**config.mk**
```make
export PLATFORM = ihp-sg13g2
export DESIGN_NAME = dbg_run_ctrl
export DESIGN_NICKNAME = d
export VERILOG_FILES = /design/src/rtl/dbg_pkg.sv /design/src/rtl/dbg_hart_ctrl.sv /design/src/rtl/dbg_run_ctrl.sv
export SDC_FILE = /design/constraint.sdc
export NUM_CORES = 1
export LEC_CHECK = 0
export ABC_AREA = 0
export BUFFER_PORTS_ARGS = -buffer_cell sg13g2_buf_4
export CORE_UTILIZATION = 40
export CTS_CLUSTER_DIAMETER = 50
export CTS_CLUSTER_SIZE = 8
export DETAILED_ROUTE_END_ITERATION = 16
export PLACE_DENSITY_LB_ADDON = 0.08
export SLEW_MARGIN = 20
export SYNTH_ARGS = -nofsm -noshare
export SYNTH_HDL_FRONTEND = slang
export SYNTH_SLANG_ARGS = --single-unit
```
**constraint.sdc**
```tcl
create_clock -name sys_clk -period 1.3 [get_ports sys_clk]
set_input_delay 0.13 -clock sys_clk [delete_from_list [all_inputs] [get_ports sys_clk]]
set_output_delay 0.13 -clock sys_clk [all_outputs]
set_load 0.01 [all_outputs]
```
**src/rtl/dbg_pkg.sv**
```systemverilog
// rtl/dbg_pkg.sv - shared types and request priority for multi-hart run control
package dbg_pkg;

  typedef enum logic [1:0] {
    DBG_RUN  = 2'b00,
    DBG_HALT = 2'b01,
    DBG_STEP = 2'b10
  } dbg_state_t;

  // Effective request after priority resolution: halt beats step beats resume.
  typedef enum logic [1:0] {
    REQ_NONE   = 2'b00,
    REQ_HALT   = 2'b01,
    REQ_STEP   = 2'b10,
    REQ_RESUME = 2'b11
  } dbg_req_t;

  function automatic dbg_req_t pick_req(input logic halt, input logic step, input logic resume);
    if (halt)        return REQ_HALT;
    else if (step)   return REQ_STEP;
    else if (resume) return REQ_RESUME;
    else             return REQ_NONE;
  endfunction

endpackage

```
**src/rtl/dbg_hart_ctrl.sv**
```systemverilog
// rtl/dbg_hart_ctrl.sv - one hart's run/halt/step FSM with step counter
module dbg_hart_ctrl
  import dbg_pkg::*;
#(
  parameter int STEP_W        = 8,
  parameter bit HALT_ON_RESET = 1'b0
) (
  input  logic              sys_clk,
  input  logic              dbg_rst,
  input  logic              halt,
  input  logic              step,
  input  logic              resume,
  input  logic              ext_halt,
  input  logic [STEP_W-1:0] step_count,
  output logic              clk_en,
  output logic              halted,
  output logic              step_done,
  output logic              stepping
);

  localparam dbg_state_t RESET_STATE = HALT_ON_RESET ? DBG_HALT : DBG_RUN;

  dbg_state_t        state, state_next;
  logic [STEP_W-1:0] cnt, cnt_next;
  logic              done_next;
  logic              any_halt;

  assign any_halt = halt | ext_halt;

  always_ff @(posedge sys_clk) begin
    if (!dbg_rst) begin
      state     <= RESET_STATE;
      cnt       <= '0;
      step_done <= 1'b0;
      clk_en    <= !HALT_ON_RESET;
    end else begin
      state     <= state_next;
      cnt       <= cnt_next;
      step_done <= done_next;
      clk_en    <= (state_next != DBG_HALT);
    end
  end

  always_comb begin
    state_next = state;
    cnt_next   = cnt;
    done_next  = 1'b0;
    unique case (state)
      DBG_RUN: begin
        if (any_halt) state_next = DBG_HALT;
      end
      DBG_HALT: begin
        // Halt sources are meaningless here; ext_halt re-halts only after leaving.
        unique case (pick_req(1'b0, step, resume))
          REQ_STEP: begin
            state_next = DBG_STEP;
            cnt_next   = (step_count == '0) ? STEP_W'(1) : step_count;
          end
          REQ_RESUME: state_next = DBG_RUN;
          default:    state_next = DBG_HALT;
        endcase
      end
      DBG_STEP: begin
        if (any_halt) begin
          state_next = DBG_HALT;
          cnt_next   = '0;
        end else if (cnt <= STEP_W'(1)) begin
          state_next = DBG_HALT;
          cnt_next   = '0;
          done_next  = 1'b1;
        end else begin
          cnt_next = cnt - STEP_W'(1);
        end
      end
      default: begin
        state_next = RESET_STATE;
        cnt_next   = '0;
      end
    endcase
  end

  assign halted   = (state == DBG_HALT);
  assign stepping = (state == DBG_STEP);

endmodule

```
**src/rtl/dbg_run_ctrl.sv**
```systemverilog
// rtl/dbg_run_ctrl.sv - multi-hart run control: per-hart request fan-out and busy reduction
module dbg_run_ctrl
  import dbg_pkg::*;
#(
  parameter int NUM_HARTS     = 4,
  parameter int STEP_W        = 8,
  parameter bit HALT_ON_RESET = 1'b0
) (
  input  logic                 sys_clk,
  input  logic                 dbg_rst,
  input  logic                 halt_req,
  input  logic                 step_req,
  input  logic                 resume_req,
  input  logic [NUM_HARTS-1:0] hart_sel,
  input  logic [STEP_W-1:0]    step_count,
  input  logic [NUM_HARTS-1:0] ext_halt,
  output logic [NUM_HARTS-1:0] clk_en,
  output logic [NUM_HARTS-1:0] halted,
  output logic [NUM_HARTS-1:0] step_done,
  output logic                 busy
);

  logic [NUM_HARTS-1:0] stepping;

  for (genvar i = 0; i < NUM_HARTS; i++) begin : g_hart
    dbg_hart_ctrl #(
      .STEP_W        (STEP_W),
      .HALT_ON_RESET (HALT_ON_RESET)
    ) u_hart (
      .sys_clk    (sys_clk),
      .dbg_rst    (dbg_rst),
      .halt       (halt_req & hart_sel[i]),
      .step       (step_req & hart_sel[i]),
      .resume     (resume_req & hart_sel[i]),
      .ext_halt   (ext_halt[i]),
      .step_count (step_count),
      .clk_en     (clk_en[i]),
      .halted     (halted[i]),
      .step_done  (step_done[i]),
      .stepping   (stepping[i])
    );
  end

  assign busy = |stepping;

endmodule

```
==> results of run 1 <==
[logic make-up after synthesis]
group,after synthesis
AO/OA/AOI/OAI,109
XOR/XNOR,1
buffers and inverters,37
flip-flops,48
multiplexers,2
other,1
AND/OR/NAND/NOR,154
[placed cells by master (no fill, tap or decap), types with 8 or more instances in the layout]
| master | instances |
|---|---|
| nor2_1 | 26 |
| a22oi_1 | 21 |
| buf_1 | 26 |
| and2_1 | 21 |
| nand2b_1 | 13 |
| nor3_1 | 21 |
| nand2_1 | 26 |
| inv_1 | 12 |
| nor4_1 | 9 |
| a21oi_1 | 29 |
| buf_4 | 42 |
| and3_1 | 8 |
| dfrbpq_1 | 48 |
| o21ai_1 | 49 |
| tiehi | 48 |
| nor2b_1 | 8 |
[through the flow]
stage                     instance area (um2)  hold slack, ns
after floorplan                          5490           0.235
final                                    6110          0.0730
after detailed placement                 5960           0.292
after CTS                                6090          0.0643
after global routing                     6110          0.0533
after global placement                   5960           0.286
[layout make-up]
cell class	instances	area (um2)	area share (%)
repair buffers	60	677	11.1
multi-input cells	266	2540	41.5
tie cells	48	348	5.70
clock buffers	9	131	2.14
flip-flops and latches	48	2350	38.5
inverters	12	65.3	1.07
[power breakdown]
part / total (mW) / internal, mW / switching, mW
sequential: 2.07 / 2.05 / 0.0281
combinational: 0.384 / 0.165 / 0.219
clock: 0.597 / 0.256 / 0.341
[critical path: cells and delay by family (launching register included)]
kind | cells | cell delay (ns)
AOI/OAI and AO/OA | 1 | 0.17
DFF | 1 | 0.21
and+or+nand+nor | 4 | 0.69
[layer usage]
layer   wire [um]  vias to the layer above  global-route usage [%]
Metal5          0                        -                       0
Metal1          -                     1418                       -
Metal3       5300                       59                    11.9
Metal2       5440                     1223                    17.2
Metal4        373                        0                       0
[worst paths after layout]
| check | start | to | slack (ns) | cells past startpoint |
|---|---|---|---|---|
| max reg2reg | g_hart[1].u_hart.cnt[4] | g_hart[1].u_hart.cnt[6] | 0.12 | 5 |
| min | dbg_rst | g_hart[1].u_hart.cnt[0] | 0.07 | 3 |
| min reg2reg | g_hart[2].u_hart.cnt[7] | g_hart[2].u_hart.cnt[7] | 0.31 | 2 |
| max | g_hart[1].u_hart.cnt[4] | g_hart[1].u_hart.cnt[6] | 0.12 | 5 |
[registers in the layout, indices dropped and copies added (netlist names)]
signal and cells:
g_hart.u_hart.state 8, g_hart.u_hart.clk_en 4, g_hart.u_hart.step_done 4, g_hart.u_hart.cnt 32
[what timing repair did]
item | 4_1_cts | 5_1_grt
setup buffers | 0 | 2
endpoints found under the setup margin | 0 | 2
hold buffers | 0 | 0
==> flow_summary.yaml, run 1 <==
run_status:
  status: "finished, final reports clean"
timing:
  fmax_mhz: 850
  tightest_slew_ns: 0.315
  min_period_ns: 1.18
  skew_ns: 0.00730
  fin_tns_setup_ns: 0
  rsz0062_at_grt: "no"
  finalCritPeriodShare_pct: 90.5
  drv_fanout: 0
  setup-violations-final: 0
  finalHoldViolations: 0
  slew_violations: 0
  slew-limit-headroom_pct: 87.4
  worst_slack_ns: 0.123
grt:
  grt-ovfl-total: 0
  grt_pass1_wl_mm: 17.6
  grt_start_max_net_pins: 9
  grt_pass1_vias: 2776
  grtUsageTotal_pct: 7.13
  antenna_found_initial: 0
routing:
  wirelength_mm: 11.1
  vias: 2700
  ant_nets: 0
  via_per_inst: 6.09
  wl_per_cell_um: 25.1
  dr.pass1.iters: 4
  drc_errors: 0
  dr.first_iter.drc_count: 273
final_layout:
  final_cells: 443
  nets: 466
  area_delta_synth_final_pct: 18.8
  drive_above_1_share_pct: 10.8
  final_core_util_pct: 49.4
  fillCellCount: 746
  n_antenna_cell: 0
placed_design:
  placedCellCount: 432
  gp_congestion: 0.496
  dp_hpwl_mm: 8.28
  preCtsSetupSlack_ns: 0.137
  port_buffers: 33
die:
  io_pins: 34
  die_w_um: 148
  core_mm2: 0.0124
  row_count: 29
  dieArea_mm2: 0.0220
  start_util_pct: 41.6
  taps: 0
  dieHeight_um: 148
worst_setup_path:
  endpoint_kind: "flop"
  slowest_delay_ns: 0.24
  arrival_ns: 1.29
  worstPathRequired_ns: 1.41
  crit_type: "reg2reg"
  critPathMaxFanout: 8
  cp-start-kind: "flop"
  cp_slowest_cell: "or4_1"
  crit_chain: "or4_1 > nor4_2 > nor2_2 > a221oi_1 > nor2_1"
synth:
  syn_avg_cell_area_um2: 14.6
  synth_top_cell_by_area: "dfrbpq_1"
  synthMuxAreaShare_pct: 0.705
  synthSimpleGateAreaFrac_pct: 27.5
  ys_dominant_reg_cell: "dfrbpq_1"
  synthXorXnorAreaFrac_pct: 0.282
  syn_area_mm2: 0.00515
  ys_warn_count: 1
  synth_most_common_cell: "o21ai_1"
  synth_top_area_share_pct: 45.7
  synthTopCellsByCount: "49 x o21ai_1, 48 x dfrbpq_1, 29 x a21oi_1, 26 x nand2_1, 26 x nor2_1"
  ys_seq_elements: 48
  synth_comb_area_leader: "simple AND/OR/NAND/NOR gates"
  synth-seq-area-share_pct: 45.7
  syn_inst: 352
  ys_types: 29
  synth-compound-area-share_pct: 20.8
  yosys-top-cells-area: "dfrbpq_1 46%, o21ai_1 8.6%, a21oi_1 5.1%, a22oi_1 4.4%, and2_1 3.7%"
power:
  p_leak_nw: 414
  p_total_mw: 3.06
  p_per_area_mw_per_mm2: 500
  worst_ir_drop_vdd_v: 0.00600
job:
  maxCapViolCount: 0
clock_network:
  max-clock-path-buffers: 2
  clock-sinks: 48
  cts_tree: "built"
  cts_buffers: 9
  h-tree-depth: 3
  post_cts_resized: 0
  cts-root-buf: "buf_4"
  clk_pin_slew_ns: 0.05
  clock_latency_ns: 0.23
min_path:
  hold_path.class: "in2reg"
Power figures use the tool's default switching activity.
==> inputs of run 2 (changes only) <==
Settings changed: SYNTH_HIERARCHICAL set to 1.
==> run 2 against run 1 <==
Global-route usage down 0.34 points. Final cell count up 6.5%. Die area rose by 5.7%. First-iteration DRC count down 15%. Critical path type unchanged. Largest power group unchanged.
==> flow_summary.yaml, run 2 <==
run_status:
  status: "finished, final reports clean"
final_layout:
  largest_reg_flops: 32
  fillCellCount: 826
  n_antenna_cell: 0
  top_register: "g_hart.u_hart/cnt"
  layout_common_cells: "54 x o21ai_1, 49 x a21oi_1, 48 x dfrbpq_1, 48 x tiehi, 43 x buf_4"
  layout_commonest_cell: "o21ai_1"
  area_delta_synth_final_pct: 16.9
  largestRegisters: "g_hart.u_hart/cnt x32, g_hart.u_hart/state x8"
  postLayoutCellArea_mm2: 0.00647
  nets: 495
  drive_above_1_share_pct: 14.6
placed_design:
  dp_hpwl_mm: 8.70
  place_area_mm2: 0.00634
  port_buffers: 33
  gp_congestion: 0.481
clock_network:
  clock-sinks: 48
  cts_hold_buffers: 0
  clock_latency_ns: 0.23
  cts_buffers: 9
  h-tree-depth: 3
  cts_setup_buffers: 0
  clk_pin_slew_ns: 0.05
  cts-root-buf: "buf_4"
  max-clock-path-buffers: 2
  post_cts_resized: 0
  cts_tree: "built"
power:
  p_per_area_mw_per_mm2: 484
  p_comb_share_pct: 13.8
  seqPwrFrac_pct: 67.4
  p_clk_share_pct: 18.8
  p_leak_nw: 447
  p_int_mw: 2.49
  power.switching_mw: 0.635
  worst_ir_drop_vdd_v: 0.00491
  sw_frac_of_total_pct: 20.3
die:
  io_pins: 34
  taps: 0
  start_util_pct: 41.7
  die_w_um: 153
  row_count: 30
  dieHeight_um: 153
  dieArea_mm2: 0.0233
  core_mm2: 0.0133
synth:
  ys_warn_count: 7
  ys_seq_elements: 48
  ys_dominant_reg_cell: "dfrbpq_1"
  synth_most_common_cell: "o21ai_1"
  ys_types: 29
  synthTopCellsByCount: "54 x o21ai_1, 49 x a21oi_1, 48 x dfrbpq_1, 34 x nor2_1"
  yosys-top-cells-area: "dfrbpq_1 43%, o21ai_1 8.9%, a21oi_1 8.0%, nor2b_1 4.6%, nor3_1 4.6%"
  syn_area_mm2: 0.00553
  synth-seq-area-share_pct: 42.5
  synth_top_area_share_pct: 42.5
  synth_top_cell_by_area: "dfrbpq_1"
  syn_avg_cell_area_um2: 14.6
  syn_inst: 380
job:
  maxCapViolCount: 0
worst_setup_path:
  endpoint_kind: "flop"
  arrival_ns: 1.25
  cp.buffers_inverters: 1
  path_delay_family: "simple AND/OR/NAND/NOR gates"
  crit_chain: "nor3_1 > and2_1 > buf_1 > nor2_2 > a21oi_1 > o21ai_1"
  slowest_delay_ns: 0.23
  critPathMaxFanout: 8
  cp-start-kind: "flop"
  cp_slowest_cell: "dfrbpq_1"
  worstPathRequired_ns: 1.42
  crit_type: "reg2reg"
routing:
  via_per_inst: 6.17
  dr.pass1.iters: 4
  dr.first_iter.drc_count: 233
  wirelength_mm: 11.3
  ant_nets: 0
  drc_errors: 0
  wl_per_cell_um: 23.9
  vias: 2913
grt:
  grt-ovfl-total: 0
  grt_pass1_wl_mm: 18.2
  grtUsageTotal_pct: 6.80
  antenna_found_initial: 0
  grt_start_max_net_pins: 9
  grt_pass1_vias: 2907
timing:
  setup-violations-final: 0
  skew_ns: 0.00408
  fmax_mhz: 885
  fin_tns_setup_ns: 0
  min_period_ns: 1.13
  rsz0062_at_grt: "no"
  slew-limit-headroom_pct: 85.4
  tightest_slew_ns: 0.366
  slew_violations: 0
  drv_fanout: 0
  finalHoldViolations: 0
  finalCritPeriodShare_pct: 86.9
min_path:
  hold_path.class: "in2reg"
==> run 2: cell count changes in the layout (fill, tap and decap cells not counted), sizes merged, moves of 5 or more <==
cell and change:
nor4 +10, nor3 +10, o21ai +5, buf -10
a22oi -18, and3 -7, nand2b -7, nor2 +10
nor2b +23, and4 +7, a21oi +22
==> run 2: kinds of logic (layout without fill, tap and decap cells) <==
kind of cell | count (synthesis) | count (layout) | share of synthesized area [%]
other | 4 | 48 | 0.525
buffers and inverters | 19 | 67 | 3.05
AOI/OAI and AO/OA | 118 | 118 | 20.3
DFF | 48 | 48 | 42.5
and+or+nand+nor | 191 | 191 | 33.6
==> run 2: cell type report <==
class / count / area [um2] / share of cell area (%)
sequential: 48 / 2350 / 36.4
clock buffer: 9 / 131 / 2.02
timing repair buffer: 50 / 611 / 9.45
inverter: 8 / 43.5 / 0.673
tie: 48 / 348 / 5.39
multi-input combinational: 309 / 2980 / 46.1
==> run 2: metal layers <==
metal	part of all wire, %	routed length, um	global-route usage [%]	vias to the layer above
Metal1	-	-	-	1523
Metal2	50	5650	17.0	1310
Metal3	46	5150	10.9	74
Metal4	3.7	421	0.0589	6
Metal5	0.58	66	0	-
==> run 2: through the flow <==
stage               utilization, %  setup slack [ns]  std cells  hold slack, ns  power (mW)
CTS                           48.7             0.177        472          0.0786        3.16
global placement              47.7             0.184        463           0.301        2.56
detailed placement            47.7             0.167        463           0.301        2.57
floorplan                        -             0.372        424           0.203        2.43
global route                  48.7            0.0390        472          0.0644        3.27
finish                        48.7             0.171        472          0.0859        3.13
==> run 2: path summary, 6_finish.rpt <==
kind / startpoint / end / slack, ns / cells after the start
worst max-delay path: g_hart[3].u_hart/cnt[1] / g_hart[3].u_hart/cnt[5] / 0.17 / 6
worst min-delay path: dbg_rst / g_hart[3].u_hart/cnt[6] / 0.09 / 3
worst max register to register: g_hart[3].u_hart/cnt[1] / g_hart[3].u_hart/cnt[5] / 0.17 / 6
worst min register to register: g_hart[2].u_hart/cnt[5] / g_hart[2].u_hart/cnt[5] / 0.31 / 2
==> run 2: worst register-to-register path, stage delays in order (launching register included) <==
cell and delay, ns:
dfrbpq_1 0.23, nor3_1 0.19, and2_1 0.15, buf_1 0.16
nor2_2 0.11, a21oi_1 0.09, o21ai_1 0.08
==> run 2: power groups by stage <==
stage / Clock [mW] / Sequential [mW] / Combinational, mW
5_1_grt: 0.670 / 2.11 / 0.486
4_1_cts: 0.618 / 2.11 / 0.431
6_report: 0.589 / 2.11 / 0.431
3_5_place_dp: 0 / 2.14 / 0.430
3_3_place_gp: 0 / 2.14 / 0.428
2_1_floorplan: 0 / 2.13 / 0.300
==> inputs of run 3 (changes only) <==
Settings changed: CORE_ASPECT_RATIO set to 0.9, SKIP_CTS_REPAIR_TIMING set to 1.
==> run 3 against run 2 <==
Final cell count unchanged. Via count down 0.17%. Die area about the same. Power up 0.18%. Clock skew up 0.0016 ns.
==> flow_summary.yaml, run 3 (synthesis gave the netlist of run 2 again) <==
final_layout:
  n_antenna_cell: 0
  final_cells: 472
  drive_above_1_share_pct: 14.8
  multi_input_area_mm2: 0.00298
  area_delta_synth_final_pct: 16.9
  top_register: "g_hart.u_hart/cnt"
  fillCellCount: 849
  seqCellArea_mm2: 0.00235
  nets: 495
  largestRegisters: "g_hart.u_hart/cnt x32, g_hart.u_hart/state x8"
  layout_commonest_cell: "o21ai_1"
  largest_reg_flops: 32
  layout_common_cells: "54 x o21ai_1, 49 x a21oi_1, 48 x dfrbpq_1, 48 x tiehi, 42 x buf_4"
  final_core_util_pct: 47.8
power:
  power.switching_mw: 0.641
  seqPwrFrac_pct: 67.3
  sw_frac_of_total_pct: 20.5
  p_leak_nw: 462
  p_comb_share_pct: 14.0
  p_int_mw: 2.49
  p_per_area_mw_per_mm2: 485
  worst_ir_drop_vdd_v: 0.00464
  p_total_mw: 3.14
  p_clk_share_pct: 18.7
worst_setup_path:
  critPathMaxFanout: 7
  cp-start-kind: "flop"
  worstPathRequired_ns: 1.40
  arrival_ns: 1.25
  regToRegSetupSlack_ns: 0.16
  crit_type: "reg2reg"
  endpoint_kind: "flop"
timing:
  rsz0062_at_grt: "no"
  finalHoldViolations: 0
  slew-limit-headroom_pct: 85.2
  slew_violations: 0
  min_period_ns: 1.14
  skew_ns: 0.00570
  worst_slack_ns: 0.156
  fin_tns_setup_ns: 0
  setup-violations-final: 0
  drv_fanout: 0
  tightest_slew_ns: 0.371
  fmax_mhz: 874
  finalCritPeriodShare_pct: 88.0
routing:
  ant_nets: 0
  via_per_inst: 6.16
  vias: 2908
  dr.first_iter.drc_count: 203
  wl_per_cell_um: 24.6
  dr.pass1.iters: 4
  drc_errors: 0
  wirelength_mm: 11.6
grt:
  grt_pass1_wl_mm: 18.3
  antenna_found_initial: 0
  grt_pass1_vias: 2959
  grt_start_max_net_pins: 9
  grtUsageTotal_pct: 6.80
  grt-ovfl-total: 0
die:
  die_w_um: 159
  dieHeight_um: 147
  io_pins: 34
  start_util_pct: 40.9
  row_count: 29
  dieArea_mm2: 0.0233
  taps: 0
  core_mm2: 0.0135
run_status:
  status: "finished, final reports clean"
clock_network:
  cts_tree: "built"
  clock-sinks: 48
  max-clock-path-buffers: 2
  clk_pin_slew_ns: 0.05
  clock_latency_ns: 0.23
  h-tree-depth: 3
  cts_buffers: 9
  cts-root-buf: "buf_4"
job:
  maxCapViolCount: 0
placed_design:
  dp_hpwl_mm: 8.68
  placedCellCount: 463
  gp_congestion: 0.492
  port_buffers: 33
  preCtsSetupSlack_ns: 0.170
min_path:
  hold_path.class: "in2reg"
==> run 3: changes by cell type in the layout (fill, tap and decap cells not counted) <==
cell   before  now
buf_4      43   42
buf_2       1    3
buf_1      15   14
==> run 3: worst max-delay path, stage by stage (launching register included) <==
cell and delay, ns:
dfrbpq_1 0.24, nor2b_2 0.17, nand2_2 0.12, buf_1 0.15
nor2_2 0.13, a21oi_1 0.10, o21ai_1 0.10
==> run 3: worst paths after layout <==
| check | startpoint | end | cells past startpoint |
|---|---|---|---|
| min | dbg_rst | g_hart[3].u_hart/cnt[5] | 3 |
| max | g_hart[1].u_hart/state[1] | g_hart[1].u_hart/cnt[6] | 6 |
| max reg2reg | g_hart[1].u_hart/state[1] | g_hart[1].u_hart/cnt[6] | 6 |
| min reg2reg | g_hart[2].u_hart/cnt[5] | g_hart[2].u_hart/cnt[5] | 2 |
==> run 3: through the flow <==
stage	hold WS, ns	cell area [um2]
2_1_floorplan	0.203	5850
3_5_place_dp	0.307	6330
4_1_cts	0.100	6460
3_3_place_gp	0.297	6330
5_1_grt	0.0953	6460
6_report	0.108	6460
==> run 3: layer usage <==
layer	wire length, um	share of wire [%]	vias to the layer above	track usage, %
Metal4	232	2.0	0	0
Metal1	-	-	1528	-
Metal3	5440	47	50	11.6
Metal5	0	0	-	0
Metal2	5920	51	1330	16.1
==> run 3: power by group through the flow <==
stage                     logic, mW  clock network, mW  registers [mW]
after floorplan               0.300                  0            2.13
after global placement        0.429                  0            2.14
after detailed placement      0.433                  0            2.14
after CTS                     0.435              0.607            2.11
after global routing          0.488              0.660            2.11
final                         0.439              0.586            2.11
==> run 3: final cells by class <==
type                            count  share of cell area [%]
Multi-Input combinational cell    309                    46.1
Timing Repair Buffer               50                    9.40
Inverter                            8                   0.674
Clock buffer                        9                    2.02
Sequential cell                    48                    36.4
Tie cell                           48                    5.39
